==> src/rtl/synth_envelope_ctrl.sv <==
// synth_envelope_ctrl
// ADSR envelope sequencer for the synth voice VCA. Sits on the CPU memory
// bus, advances one step per audio sample (rising edge of the DAC LR clock)
// and drives a registered 16-bit unsigned level.
// Optional build macro: ENV_EXP_RELEASE_EN -- when defined, DECAY and RELEASE
// use an exponential decrement ((level >> reg[3:0]) + 1) instead of the
// linear rate register value.
module synth_envelope_ctrl #(
   parameter logic [15:0] ATTACK_RST  = 16'h0100,
   parameter logic [15:0] DECAY_RST   = 16'h0040,
   parameter logic [15:0] SUSTAIN_RST = 16'hC000,
   parameter logic [15:0] RELEASE_RST = 16'h0020
) (
   input  logic        clk,
   input  logic        reset,
   input  logic        sample_tick_in,
   input  logic [31:0] address_in,
   input  logic        sel_in,
   input  logic        read_in,
   output logic [31:0] read_value_out,
   input  logic [3:0]  write_mask_in,
   input  logic [31:0] write_value_in,
   output logic        ready_out,
   output logic [15:0] level_out,
   output logic [2:0]  state_out
);

   localparam logic [2:0] ST_IDLE    = 3'd0;
   localparam logic [2:0] ST_ATTACK  = 3'd1;
   localparam logic [2:0] ST_DECAY   = 3'd2;
   localparam logic [2:0] ST_SUSTAIN = 3'd3;
   localparam logic [2:0] ST_RELEASE = 3'd4;

   logic        r_tick_q;
   logic        r_gate;
   logic        r_pend_on;
   logic        r_pend_off;
   logic [15:0] r_attack;
   logic [15:0] r_decay;
   logic [15:0] r_sustain;
   logic [15:0] r_release;
   logic [15:0] r_level;
   logic [2:0]  r_state;

   logic        w_tick;
   logic        w_wr_en;
   logic [2:0]  w_reg_sel;
   logic        w_ctrl_wr;
   logic        w_set_on;
   logic        w_set_off;
   logic [16:0] w_att_sum;
   logic [16:0] w_dec_step;
   logic [16:0] w_rel_step;
   logic [17:0] w_dec_floor;
   logic [2:0]  w_eff_state;
   logic        w_clr_on;
   logic        w_clr_off;
   logic [2:0]  w_next_state;
   logic [15:0] w_next_level;
   logic [31:0] w_read_data;
   logic        w_unused;

   // Bus decode, tick edge detect and gate-event capture.
   assign w_tick    = sample_tick_in & ~r_tick_q;
   assign w_wr_en   = sel_in && (write_mask_in[1:0] == 2'b11);
   assign w_reg_sel = address_in[4:2];
   assign w_ctrl_wr = w_wr_en && (w_reg_sel == 3'd0);
   assign w_set_on  = w_ctrl_wr && ((write_value_in[0] && !r_gate) || write_value_in[1]);
   assign w_set_off = w_ctrl_wr && (!write_value_in[0] && r_gate);
   assign ready_out = sel_in;
   assign level_out = r_level;
   assign state_out = r_state;
   assign w_unused  = &{1'b0, address_in[31:5], address_in[1:0],
                        write_mask_in[3:2], write_value_in[31:16]};

   // Step sizes; all sums are kept one or two bits wider so nothing wraps.
   assign w_att_sum = {1'b0, r_level} + {1'b0, r_attack};
`ifdef ENV_EXP_RELEASE_EN
   assign w_dec_step = {1'b0, r_level >> r_decay[3:0]} + 17'd1;
   assign w_rel_step = {1'b0, r_level >> r_release[3:0]} + 17'd1;
`else
   assign w_dec_step = {1'b0, r_decay};
   assign w_rel_step = {1'b0, r_release};
`endif
   assign w_dec_floor = {2'b00, r_sustain} + {1'b0, w_dec_step};

   // Per-tick envelope step: pick the effective state, then apply its rule.
   always_comb begin
      // NOTE: every output of this block gets a default first so no latch is inferred.
      w_eff_state  = r_state;
      w_clr_on     = 1'b0;
      w_clr_off    = 1'b0;
      if (r_pend_on) begin
         w_eff_state = ST_ATTACK;
         w_clr_on    = 1'b1;
      end else if (r_pend_off || (!r_gate && (r_state inside {ST_ATTACK, ST_DECAY, ST_SUSTAIN}))) begin
         w_eff_state = ST_RELEASE;
         w_clr_off   = 1'b1;
      end

      w_next_state = w_eff_state;
      w_next_level = r_level;
      case (w_eff_state)
         ST_ATTACK: begin
            if ((r_attack == 16'd0) || (w_att_sum >= 17'h0FFFF)) begin
               w_next_level = 16'hFFFF;
               w_next_state = ST_DECAY;
            end else begin
               w_next_level = w_att_sum[15:0];
            end
         end
         ST_DECAY: begin
            if ((r_decay == 16'd0) || ({2'b00, r_level} <= w_dec_floor)) begin
               w_next_level = r_sustain;
               w_next_state = ST_SUSTAIN;
            end else begin
               w_next_level = r_level - w_dec_step[15:0];
            end
         end
         ST_SUSTAIN: begin
            w_next_level = r_sustain;
         end
         ST_RELEASE: begin
            if ((r_release == 16'd0) || ({1'b0, r_level} <= w_rel_step)) begin
               w_next_level = 16'd0;
               w_next_state = ST_IDLE;
            end else begin
               w_next_level = r_level - w_rel_step[15:0];
            end
         end
         default: begin
            w_next_level = 16'd0;
            w_next_state = ST_IDLE;
         end
      endcase
   end

   // Register read mux; only driven onto the bus during a selected read.
   always_comb begin
      w_read_data = 32'd0;
      case (w_reg_sel)
         3'd0:    w_read_data = {31'd0, r_gate};
         3'd1:    w_read_data = {16'd0, r_attack};
         3'd2:    w_read_data = {16'd0, r_decay};
         3'd3:    w_read_data = {16'd0, r_sustain};
         3'd4:    w_read_data = {16'd0, r_release};
         3'd5:    w_read_data = {13'd0, r_state, r_level};
         default: w_read_data = 32'd0;
      endcase
      read_value_out = (sel_in && read_in) ? w_read_data : 32'd0;
   end

   // State, level, pending flags and bus registers. A tick consumes flags and
   // uses register values from before any write landing in the same cycle.
   always_ff @(posedge clk) begin
      // NOTE: non-blocking assignments so every register samples pre-edge values.
      if (reset) begin
         r_tick_q   <= 1'b0;
         r_gate     <= 1'b0;
         r_pend_on  <= 1'b0;
         r_pend_off <= 1'b0;
         r_attack   <= ATTACK_RST;
         r_decay    <= DECAY_RST;
         r_sustain  <= SUSTAIN_RST;
         r_release  <= RELEASE_RST;
         r_level    <= 16'd0;
         r_state    <= ST_IDLE;
      end else begin
         r_tick_q <= sample_tick_in;
         if (w_tick) begin
            r_state <= w_next_state;
            r_level <= w_next_level;
         end
         r_pend_on  <= (r_pend_on  & ~(w_tick & w_clr_on))  | w_set_on;
         r_pend_off <= (r_pend_off & ~(w_tick & w_clr_off)) | w_set_off;
         if (w_wr_en) begin
            case (w_reg_sel)
               3'd0:    r_gate    <= write_value_in[0];
               3'd1:    r_attack  <= write_value_in[15:0];
               3'd2:    r_decay   <= write_value_in[15:0];
               3'd3:    r_sustain <= write_value_in[15:0];
               3'd4:    r_release <= write_value_in[15:0];
               default: ;
            endcase
         end
      end
   end

endmodule
==> config.mk <==
export PLATFORM = ihp-sg13g2
export DESIGN_NAME = synth_envelope_ctrl
export DESIGN_NICKNAME = d
export VERILOG_FILES = /design/src/rtl/synth_envelope_ctrl.sv
export SDC_FILE = /design/constraint.sdc
export NUM_CORES = 1
export LEC_CHECK = 0
export BUFFER_PORTS_ARGS = -buffer_cell sg13g2_buf_2
export CAP_MARGIN = 20
export CORE_MARGIN = 20
export CORE_UTILIZATION = 50
export DETAILED_ROUTE_END_ITERATION = 8
export PLACE_DENSITY = 0.7
export SLEW_MARGIN = 30
export SYNTH_ARGS = -nofsm -noshare
export SYNTH_HDL_FRONTEND = slang
export SYNTH_SLANG_ARGS = --single-unit
==> constraint.sdc <==
create_clock -name clk -period 6.5 [get_ports clk]
set_clock_uncertainty 0.2 [all_clocks]
set_input_delay 1.3 -clock clk [delete_from_list [all_inputs] [get_ports clk]]
set_output_delay 1.3 -clock clk [all_outputs]
set_load 0.005 [all_outputs]
==> out/metrics.yaml, run 1 <==
ctsHoldBuffers: 0
first_global_vias: 9023
row_count: 47
maxCapViolations: 0
drv_fanout: 1
fin_cells: 1432
ys_seq_area_share_pct: 26.0
port_buffers: 64
gp_congestion: 0.508
grt_first_pass_wirelength_um: 63700
max_freq_ghz: 0.243
yosysUniqueCellTypes: 41
vdd.ir_drop.worst_mv: 1.37
wl_per_cell_um: 29.8
fin_nets: 1498
rsz0062_at_grt: "no"
synth_mux_area_share_pct: 2.34
regToRegSetupSlack_ns: 2.53
cp.arrival_ns: 2.61
tap_cells: 0
syn_inst: 1304
netlist.area_leader.share_pct: 26.0
reg2reg_from: "r_decay[0]$_SDFFE_PP0P_"
fp.dieArea_um2: 48800
setup_tns_ns: 0
postSynthAreaPerCell_um2: 12.6
endpoint: "read_value_out[8]"
cp-startpoint: "address_in[2]"
cts_resized: 0
cts_root_buf: "buf_8"
fin_crit_sh_pct: 63.2
cts_buffers: 17
critPathMaxFanout: 8
avgViaCountPerCell: 6.70
routed_wl_um: 42600
power.density_nw_per_um2: 85.1
power.total_mw: 1.48
via_count: 9596
initial_utilization_pct: 51.1
hold_violations: 0
die_h_um: 221
r2r_end: "level_out[4]$_SDFFE_PP0P_"
placed_cell_area_um2: 16700
antenna_found_initial: 0
synth_comb_area_leader: "simple AND/OR/NAND/NOR gates"
drc: 0
clk_latency_ns: 0.30
hp-class: "reg -> reg"
worst-setup-path-type: "in -> out"
synth_area_leaders: "dfrbpq_1, nand2_1, a21oi_1, xnor2_1, a221oi_1"
cp-start-kind: "input port"
period_minus_slack_ns: 4.11
ys_ff_latch: 87
tightest_slew_ns: 0.744
core_area_um2: 32100
worst_setup_path_end_kind: "output pin"
finalSetupViolCount: 0
area_growth_pct: 6.56
rr_worst_depth: 15
die_w_um: 221
grt_overflow: 0
relSlewSlack_pct: 70.3
leakagePower_nw: 975
final_antenna_net_count: 0
grt_usage_pct: 11.5
post_cts.repair.setup_buffers: 0
fin_area_um2: 17500
antenna_cells: 0
ios: 125
yosys.area.top_type: "dfrbpq_1"
syn_area_um2: 16400
fillers: 1921
worstPathRequired_ns: 5.00
yosys_warnings: 1
synth-xor-area-share_pct: 8.59
grt_max_degree: 17
placed_cells: 1406
synth_flop_cell: "dfrbpq_1"
htree_levels: 4
hpwl_um: 34400
multi_input_area_um2: 10100
outcome: "complete, but fails checks"
cts_sinks: 87
cts_tree: "built"
violations: "fanout limit"
seqCellArea_um2: 4260
slew_viol_final: 0
final_layout_size_suffix_gt1_share_pct: 6.42
synth-compound-area-share_pct: 22.4
synth-simple-area-share_pct: 28.5
cts_buffer_depth: 2
drt_iter0_drc: 728
drt-pass1-iter-count: 4
cts.clk_slew.worst_paths_ns: 0.03
[state kept, by name, summed over array words and instances (netlist names)]
name	flops
level_out	16
r_attack	16
r_decay	16
r_release	16
r_sustain	16
state_out	3
r_gate	1
r_pend_off	1
r_pend_on	1
r_tick_q	1
[per-stage QoR]
step | util (%) | setup WS [ns] | hold WS, ns
final | 54.4 | 2.39 | 0.121
after global routing | 54.4 | 2.18 | 0.150
after floorplan | - | 2.83 | 0.0925
after global placement | 52.0 | 2.46 | 0.119
after detailed placement | 52.0 | 2.46 | 0.120
after CTS | 54.4 | 2.46 | 0.128
[worst min-delay path by stage]
| stage | start | to | slack [ns] | depth (start not counted) |
|---|---|---|---|---|
| 2_1_floorplan | r_pend_off$_SDFF_PP0_ | r_pend_off$_SDFF_PP0_ | 0.09 | 2 |
| 3_3_place_gp | r_pend_off$_SDFF_PP0_ | r_pend_off$_SDFF_PP0_ | 0.12 | 2 |
| 3_5_place_dp | r_pend_off$_SDFF_PP0_ | r_pend_off$_SDFF_PP0_ | 0.12 | 2 |
| 4_1_cts | r_pend_off$_SDFF_PP0_ | r_pend_off$_SDFF_PP0_ | 0.13 | 2 |
| 5_1_grt | r_pend_off$_SDFF_PP0_ | r_pend_off$_SDFF_PP0_ | 0.15 | 2 |
| 6_report | r_pend_off$_SDFF_PP0_ | r_pend_off$_SDFF_PP0_ | 0.12 | 2 |
[synthesized netlist by cell type, types with 2 or more instances]
library cell,n
a21o_1,24
a21oi_1,133
a221oi_1,64
a22oi_1,51
and2_1,32
and3_1,9
and4_1,3
buf_1,99
buf_16,3
buf_2,4
buf_4,31
buf_8,13
dfrbpq_1,87
dlygate4sd2_1,3
inv_1,47
inv_2,3
mux2_1,19
nand2_1,208
nand2b_1,29
nand3_1,29
nand3b_1,8
nand4_1,10
nor2_1,86
nor2_2,2
nor2b_1,27
nor3_1,36
nor3_2,2
nor4_1,24
o21ai_1,75
or2_1,27
or3_1,6
or4_1,6
xnor2_1,68
xor2_1,29
[routing by layer]
layer   up-vias  routed length, µm  global-route usage [%]
Metal1     4709                  -                       -
Metal2     4431              20100                    27.7
Metal3      428              19600                    19.1
Metal4       28               2650                   0.155
Metal5        -                308                  0.0859
[cell usage in the layout, fill, tap and decap left out, types with 29 or more instances in the layout]
cell        n
o21ai_1    75
a221oi_1   64
a21oi_1   133
nand2b_1   29
nor2_1     86
buf_2      64
a22oi_1    51
nor3_1     36
nand2_1   208
xnor2_1    68
buf_1      93
inv_1      56
and2_1     32
nand3_1    29
xor2_1     29
tiehi      87
dfrbpq_1   87
[critical path: stages]
cell	delay, ns
buf_2	0.09
buf_1	0.14
nor3_1	0.59
a22oi_1	0.17
a21oi_1	0.19
buf_2	0.13
[logic make-up (layout without fill, tap and decap cells)]
logic type | Yosys count | in the layout
buffers and inverters | 204 | 234
AO/OA/AOI/OAI | 347 | 347
XOR/XNOR | 97 | 97
other | 2 | 100
flip-flops | 87 | 87
multiplexers | 20 | 20
AND/OR/NAND/NOR | 547 | 547
[report_power, final]
group | internal, mW | switching (mW) | total (mW)
combinational | 0.0651 | 0.114 | 0.179
sequential | 0.731 | 0.00926 | 0.740
clock | 0.373 | 0.191 | 0.565
total | 1.17 | 0.315 | 1.48
[final cells by class]
class / count / share of cell area, %
sequential: 87 / 24.4
tie: 100 / 4.16
timing repair buffer: 157 / 7.19
inverter: 51 / 1.65
multi-input combinational: 1011 / 58.0
clock inverter: 9 / 0.281
clock buffer: 17 / 4.29
No activity file was read; power rests on OpenSTA's default activity.
==> inputs of run 2 (changes only) <==
PLACE_DENSITY = 0.73   (was 0.7)
clock period = 3.46 ns   (was 6.5 ns; I/O delays follow)
==> run 2 against run 1 <==
- the run still ends with fanout limit unresolved
- clock-buffer cell count unchanged
- critical path type is now reg -> reg
- die area is the same
- register-to-register slack got worse by 2.3 ns
- sequential power grew 88%
- critical endpoint is now level_out[12]$_SDFFE_PP0P_
- first-iteration DRC count decreased by 3.8%
==> out/metrics.yaml, run 2 (synthesis results as in run 1) <==
rr_worst_depth: 16  # +1
fin_crit_sh_pct: 94.7
cts_buffers: 17  # unchanged
die_h_um: 221  # unchanged
r2r_end: "level_out[12]$_SDFFE_PP0P_"
via_count: 9899  # +3.2%
regToRegSetupSlack_ns: 0.18  # -2.35 ns
cts_buffer_depth: 2  # unchanged
drt-pass1-iter-count: 5  # +1
power.density_nw_per_um2: 157  # +85%
placed_cells: 1430  # +1.7%
tap_cells: 0  # unchanged
holdPathStages: 2  # unchanged
period_minus_slack_ns: 3.28
critPathBufInv: 3  # unchanged
initial_utilization_pct: 51.1  # unchanged
final_cell_mix: "nand2_1, a21oi_1, buf_1, dfrbpq_1, tiehi"
worst_setup_path_end_kind: "flop"
seqPwrFrac_pct: 49.7  # -0.2 points
hold_violations: 0  # unchanged
critPathSlowestCell: "dfrbpq_1"
antenna_found_initial: 0  # unchanged
final_antenna_net_count: 0  # unchanged
first_global_vias: 9262  # +2.6%
drv_fanout: 1  # unchanged
avgViaCountPerCell: 6.75  # +0.70%
drc: 0  # unchanged
relSlewSlack_pct: 82.3  # +12 points
final_layout_size_suffix_gt1_share_pct: 7.09  # +0.66 points
cp_top_family: "compound AO/OA/AOI/OAI gates"
worst-setup-path-type: "reg -> reg"
fin_util_pct: 55.5  # +1.0 points
routed_wl_um: 43800  # +2.7%
cp.arrival_ns: 3.22  # +0.61 ns
grt_max_degree: 17  # unchanged
p_sw_share_pct: 21.3  # +0.069 points
cp-startpoint: "r_attack[5]$_SDFFE_PP0P_"
clk_latency_ns: 0.31  # about the same
reg2reg_from: "r_attack[5]$_SDFFE_PP0P_"
fin_nets: 1533  # +2.3%
htree_levels: 4  # unchanged
leakagePower_nw: 952  # -2.3%
grt_first_pass_wirelength_um: 65900  # +3.4%
core_area_um2: 32100  # unchanged
finalSetupViolCount: 0  # unchanged
grt_overflow: 0  # unchanged
min_from: "r_decay[14]$_SDFFE_PP0P_"
fin_cells: 1467  # +2.4%
row_count: 47  # unchanged
die_w_um: 221  # unchanged
antenna_cells: 0  # unchanged
gp_congestion: 0.512  # +0.69%
combPwrFrac_pct: 12.2  # about the same
whs_endpoint: "r_decay[14]$_SDFFE_PP0P_"
power_switching_mw: 0.595  # +89%
hp-class: "reg -> reg"
cp_common_cell: "a221oi_1"
cts.clk_slew.worst_paths_ns: 0.03  # about the same
max_stage_delay_ns: 0.28  # -0.31 ns
outcome: "complete, but fails checks"
cp-start-kind: "flop"
setup_tns_ns: 0  # unchanged
fillers: 1925  # +0.21%
crit_chain: "nor2_1 -> o21ai_1 -> nor2b_1 -> a221oi_1 -> buf_2 -> a221oi_1 -> buf_1 -> and3_1 -> a22oi_1 -> a221oi_1 -> nand4_1 -> o21ai_1 -> a221oi_1 -> or3_1 -> buf_2 -> a221oi_1"
clock_power_share_pct: 38.1  # about the same
area_growth_pct: 8.54
tightest_slew_ns: 0.443  # -0.301 ns
violations: "fanout limit"
slew_viol_final: 0  # unchanged
maxCapViolations: 0  # unchanged
hpwl_um: 35200  # +2.3%
drt_iter0_drc: 700  # -3.8%
internal-power_mw: 2.20  # +88%
critPathMaxFanout: 8  # unchanged
ios: 125  # unchanged
whs_ns: 0.141  # +0.0200 ns
worstPathRequired_ns: 3.40  # -1.60 ns
port_buffers: 64  # unchanged
vdd.ir_drop.worst_mv: 11.9  # +760%
cts_tree: "built"
final_common_cell: "nand2_1"
cts_sinks: 87  # unchanged
cts_root_buf: "buf_8"
wl_per_cell_um: 29.9  # +0.27%
max_freq_ghz: 0.305
fp.dieArea_um2: 48800  # unchanged
grt_usage_pct: 12.0  # +0.41 points
==> run 2: final cells by class <==
type	instances	area [µm²]	area share (%)
Clock buffer	17	749	4.21
Clock inverter	9	49.0	0.275
Inverter	51	288	1.62
Multi-Input combinational cell	1011	10100	57.0
Sequential cell	87	4260	24.0
Tie cell	100	726	4.08
Timing Repair Buffer	192	1570	8.85
==> run 2: how the worst max path moves through the flow <==
stage	to	slack, ns	cells after the start
2_1_floorplan	level_out[10]$_SDFFE_PP0P_	0.77	17
5_1_grt	level_out[2]$_SDFFE_PP0P_	-0.001	18
3_5_place_dp	level_out[3]$_SDFFE_PP0P_	0.13	16
3_3_place_gp	level_out[7]$_SDFFE_PP0P_	0.23	14
6_report	level_out[12]$_SDFFE_PP0P_	0.18	16
4_1_cts	level_out[3]$_SDFFE_PP0P_	0.09	16
==> run 2: what timing repair did <==
action / in CTS / in global routing
setup buffers: 0 / 11
gates resized for setup: 0 / 2
endpoints found under the hold margin: 0 / 0
setup endpoints to repair: 0 / 16
hold buffers: 0 / 0
==> run 2: per-layer routing <==
metal	track usage (%)	up-vias	wire length, µm
Metal1	-	4778	-
Metal2	28.2	4571	20000
Metal3	19.9	532	20200
Metal4	0.691	18	3390
Metal5	0	-	193
==> run 2: worst reg2reg max path, stage delays in order, from the launching register on <==
cell      delay, ns
dfrbpq_1       0.28
nor2_1         0.14
o21ai_1        0.20
nor2b_1        0.16
a221oi_1       0.06
buf_2          0.13
a221oi_1       0.28
buf_1          0.16
and3_1         0.13
a22oi_1        0.06
a221oi_1       0.17
nand4_1        0.24
o21ai_1        0.15
a221oi_1       0.14
or3_1          0.26
buf_2          0.16
a221oi_1       0.19
==> run 2: power by group through the flow <==
stage               clock (mW)  sequential (mW)  combinational (mW)
floorplan                    0             1.39               0.256
global placement             0             1.40               0.321
detailed placement           0             1.40               0.326
CTS                       1.07             1.39               0.328
global route              1.11             1.39               0.371
finish                    1.06             1.39               0.340
==> run 2: through the flow <==
step                      setup slack, ns  instance area, µm²  power [mW]
after floorplan                     0.770               17100        1.65
after global placement              0.231               16900        1.72
after detailed placement            0.127               16900        1.73
after CTS                          0.0907               17700        2.79
after global routing            -0.000956               17800        2.88
final                               0.184               17800        2.79
==> inputs of run 3 (changes only) <==
GPL_TIMING_DRIVEN = 0   (was default)
==> run 3 against run 2 <==
- total power increased by 1.5%
- combinational power increased by 16%
- clock power about the same
- non-clock buffer count increased by 106
- largest cell class unchanged
- via count increased by 5.7%
- register-to-register slack got worse by 0.05 ns
- global-route usage increased by 1.4 points
- maximum frequency decreased by 1.4%
- the flow still finishes with violations (fanout limit)
- sequential share of layout area decreased by 1.7 points
==> out/metrics.yaml, run 3 (synthesis results as in run 1) <==
clk_latency_ns: 0.30  # about the same
avgViaCountPerCell: 6.65  # -1.4%
cts_sinks: 87  # unchanged
outcome: "complete, but fails checks"
final_cell_mix: "nand2_1, buf_1, a21oi_1, dfrbpq_1, tiehi"
hold_violations: 0  # unchanged
port_buffers: 60  # -6.3%
fin_area_um2: 19100  # +7.6%
fp.dieArea_um2: 48800  # unchanged
cp-start-kind: "flop"
cts_tree: "built"
grt_max_degree: 17  # unchanged
reg2reg_from: "r_decay[1]$_SDFFE_PP0P_"
wl_metal2_um: 22200  # +11%
die_h_um: 221  # unchanged
tap_cells: 0  # unchanged
critPathMaxFanout: 8  # unchanged
rsz0062_at_grt: "yes"
cp-startpoint: "r_decay[1]$_SDFFE_PP0P_"
hp-class: "reg -> reg"
row_count: 47  # unchanged
placed_cell_area_um2: 18200  # +7.6%
worstPathRequired_ns: 3.39  # about the same
period_minus_slack_ns: 3.32  # +0.0475 ns
whs_ns: 0.127  # -0.0147 ns
gp_congestion: 0.528  # +3.1%
fin_cells: 1573  # +7.2%
drt-pass1-iter-count: 5  # unchanged
metal3_length_um: 22200  # +9.9%
metal4WireLength_um: 4750  # +40%
final_layout_size_suffix_gt1_share_pct: 10.2  # +3.1 points
hpwl_um: 40400  # +15%
cp.arrival_ns: 3.25  # +0.03 ns
cts.clk_slew.worst_paths_ns: 0.03  # about the same
antenna_cells: 0  # unchanged
die_w_um: 221  # unchanged
relSlewSlack_pct: 64.4  # -18 points
setup_tns_ns: 0  # unchanged
final_common_cell: "nand2_1"
cts_root_buf: "buf_8"
drv_fanout: 1  # unchanged
multi_input_area_um2: 10200  # +0.22%
leakagePower_nw: 903  # -5.2%
ios: 125  # unchanged
vdd.ir_drop.worst_mv: 5.34  # -55%
initial_utilization_pct: 51.1  # unchanged
core_area_um2: 32100  # unchanged
min_from: "r_pend_off$_SDFF_PP0_"
drt_iter0_drc: 995  # +42%
seqCellArea_um2: 4260  # unchanged
slew_viol_final: 0  # unchanged
violations: "fanout limit"
fin_crit_sh_pct: 96.0  # +1.4 points
routed_wl_um: 49400  # +13%
fin_nets: 1639  # +6.9%
htree_levels: 4  # unchanged
grt_overflow: 0  # unchanged
cts_buffers: 17  # unchanged
power.density_nw_per_um2: 148  # -5.7%
wl_per_cell_um: 31.4  # +5.1%
worst-setup-path-type: "reg -> reg"
max_freq_ghz: 0.301  # -1.4%
area_growth_pct: 16.8
cts_buffer_depth: 2  # unchanged
finalSetupViolCount: 0  # unchanged
grt_first_pass_wirelength_um: 72200  # +9.6%
fillers: 1820  # -5.5%
drc: 0  # unchanged
maxCapViolations: 0  # unchanged
via_count: 10464  # +5.7%
worst_setup_path_end_kind: "flop"
placed_cells: 1536  # +7.4%
grt_usage_pct: 13.4  # +1.4 points
antenna_found_initial: 0  # unchanged
tightest_slew_ns: 0.892  # +0.449 ns
final_antenna_net_count: 0  # unchanged
first_global_vias: 9709  # +4.8%
==> run 3: final cells by class <==
class / instances / area share (%)
buffer: 151 / 8.80
tie: 100 / 3.79
multi-input combinational: 1011 / 53.1
clock buffer: 17 / 3.92
sequential: 87 / 22.3
timing repair buffer: 147 / 6.38
clock inverter: 9 / 0.256
inverter: 51 / 1.51
==> run 3: timing repair <==
| action | 4_1_cts | 5_1_grt |
|---|---|---|
| endpoints found under the setup margin | 13 | 17 |
| resized for setup | 6 | 16 |
| setup buffers | 5 | 8 |
| hold buffers | 0 | 0 |
| pin swaps | 5 | 14 |
==> run 3: worst max-delay path, stage by stage, from the launching register on <==
cell      delay (ns)
dfrbpq_1        0.17
buf_1           0.09
buf_2           0.14
a22oi_1         0.10
o21ai_1         0.10
buf_2           0.10
buf_2           0.11
a221oi_1        0.12
nor3_2          0.29
a21oi_1         0.17
xnor2_1         0.13
a221oi_1        0.18
a221oi_1        0.14
o21ai_1         0.25
a22oi_1         0.17
nor2_2          0.15
buf_8           0.11
buf_2           0.14
nand2_1         0.07
a221oi_1        0.21
==> run 3: metal layers <==
layer   vias up  share of wire [%]  global-route usage [%]
Metal1     4996                  -                       -
Metal2     4779                 45                    31.3
Metal3      651                 45                    21.7
Metal4       38                9.6                    1.62
Metal5        -               0.38                       0
==> run 3: power by group <==
group	internal [mW]	switching, mW	total, mW
clock network	0.700	0.359	1.06
logic	0.151	0.243	0.394
registers	1.37	0.00845	1.38
==> run 3: stage by stage <==
stage	utilization, %	power [mW]	worst slack, ns
finish	59.7	2.84	0.137
global route	59.7	2.91	-0.0339
CTS	59.4	2.83	0.00499
detailed placement	56.7	1.77	-0.273
global placement	55.0	1.75	0.130
floorplan	-	1.65	0.770
==> run 3: final timing paths <==
path / to / slack (ns) / cells past startpoint
min reg2reg: r_pend_off$_SDFF_PP0_ / 0.13 / 2
max: level_out[15]$_SDFFE_PP0P_ / 0.14 / 19
min: r_pend_off$_SDFF_PP0_ / 0.13 / 2
max reg2reg: level_out[15]$_SDFFE_PP0P_ / 0.14 / 19
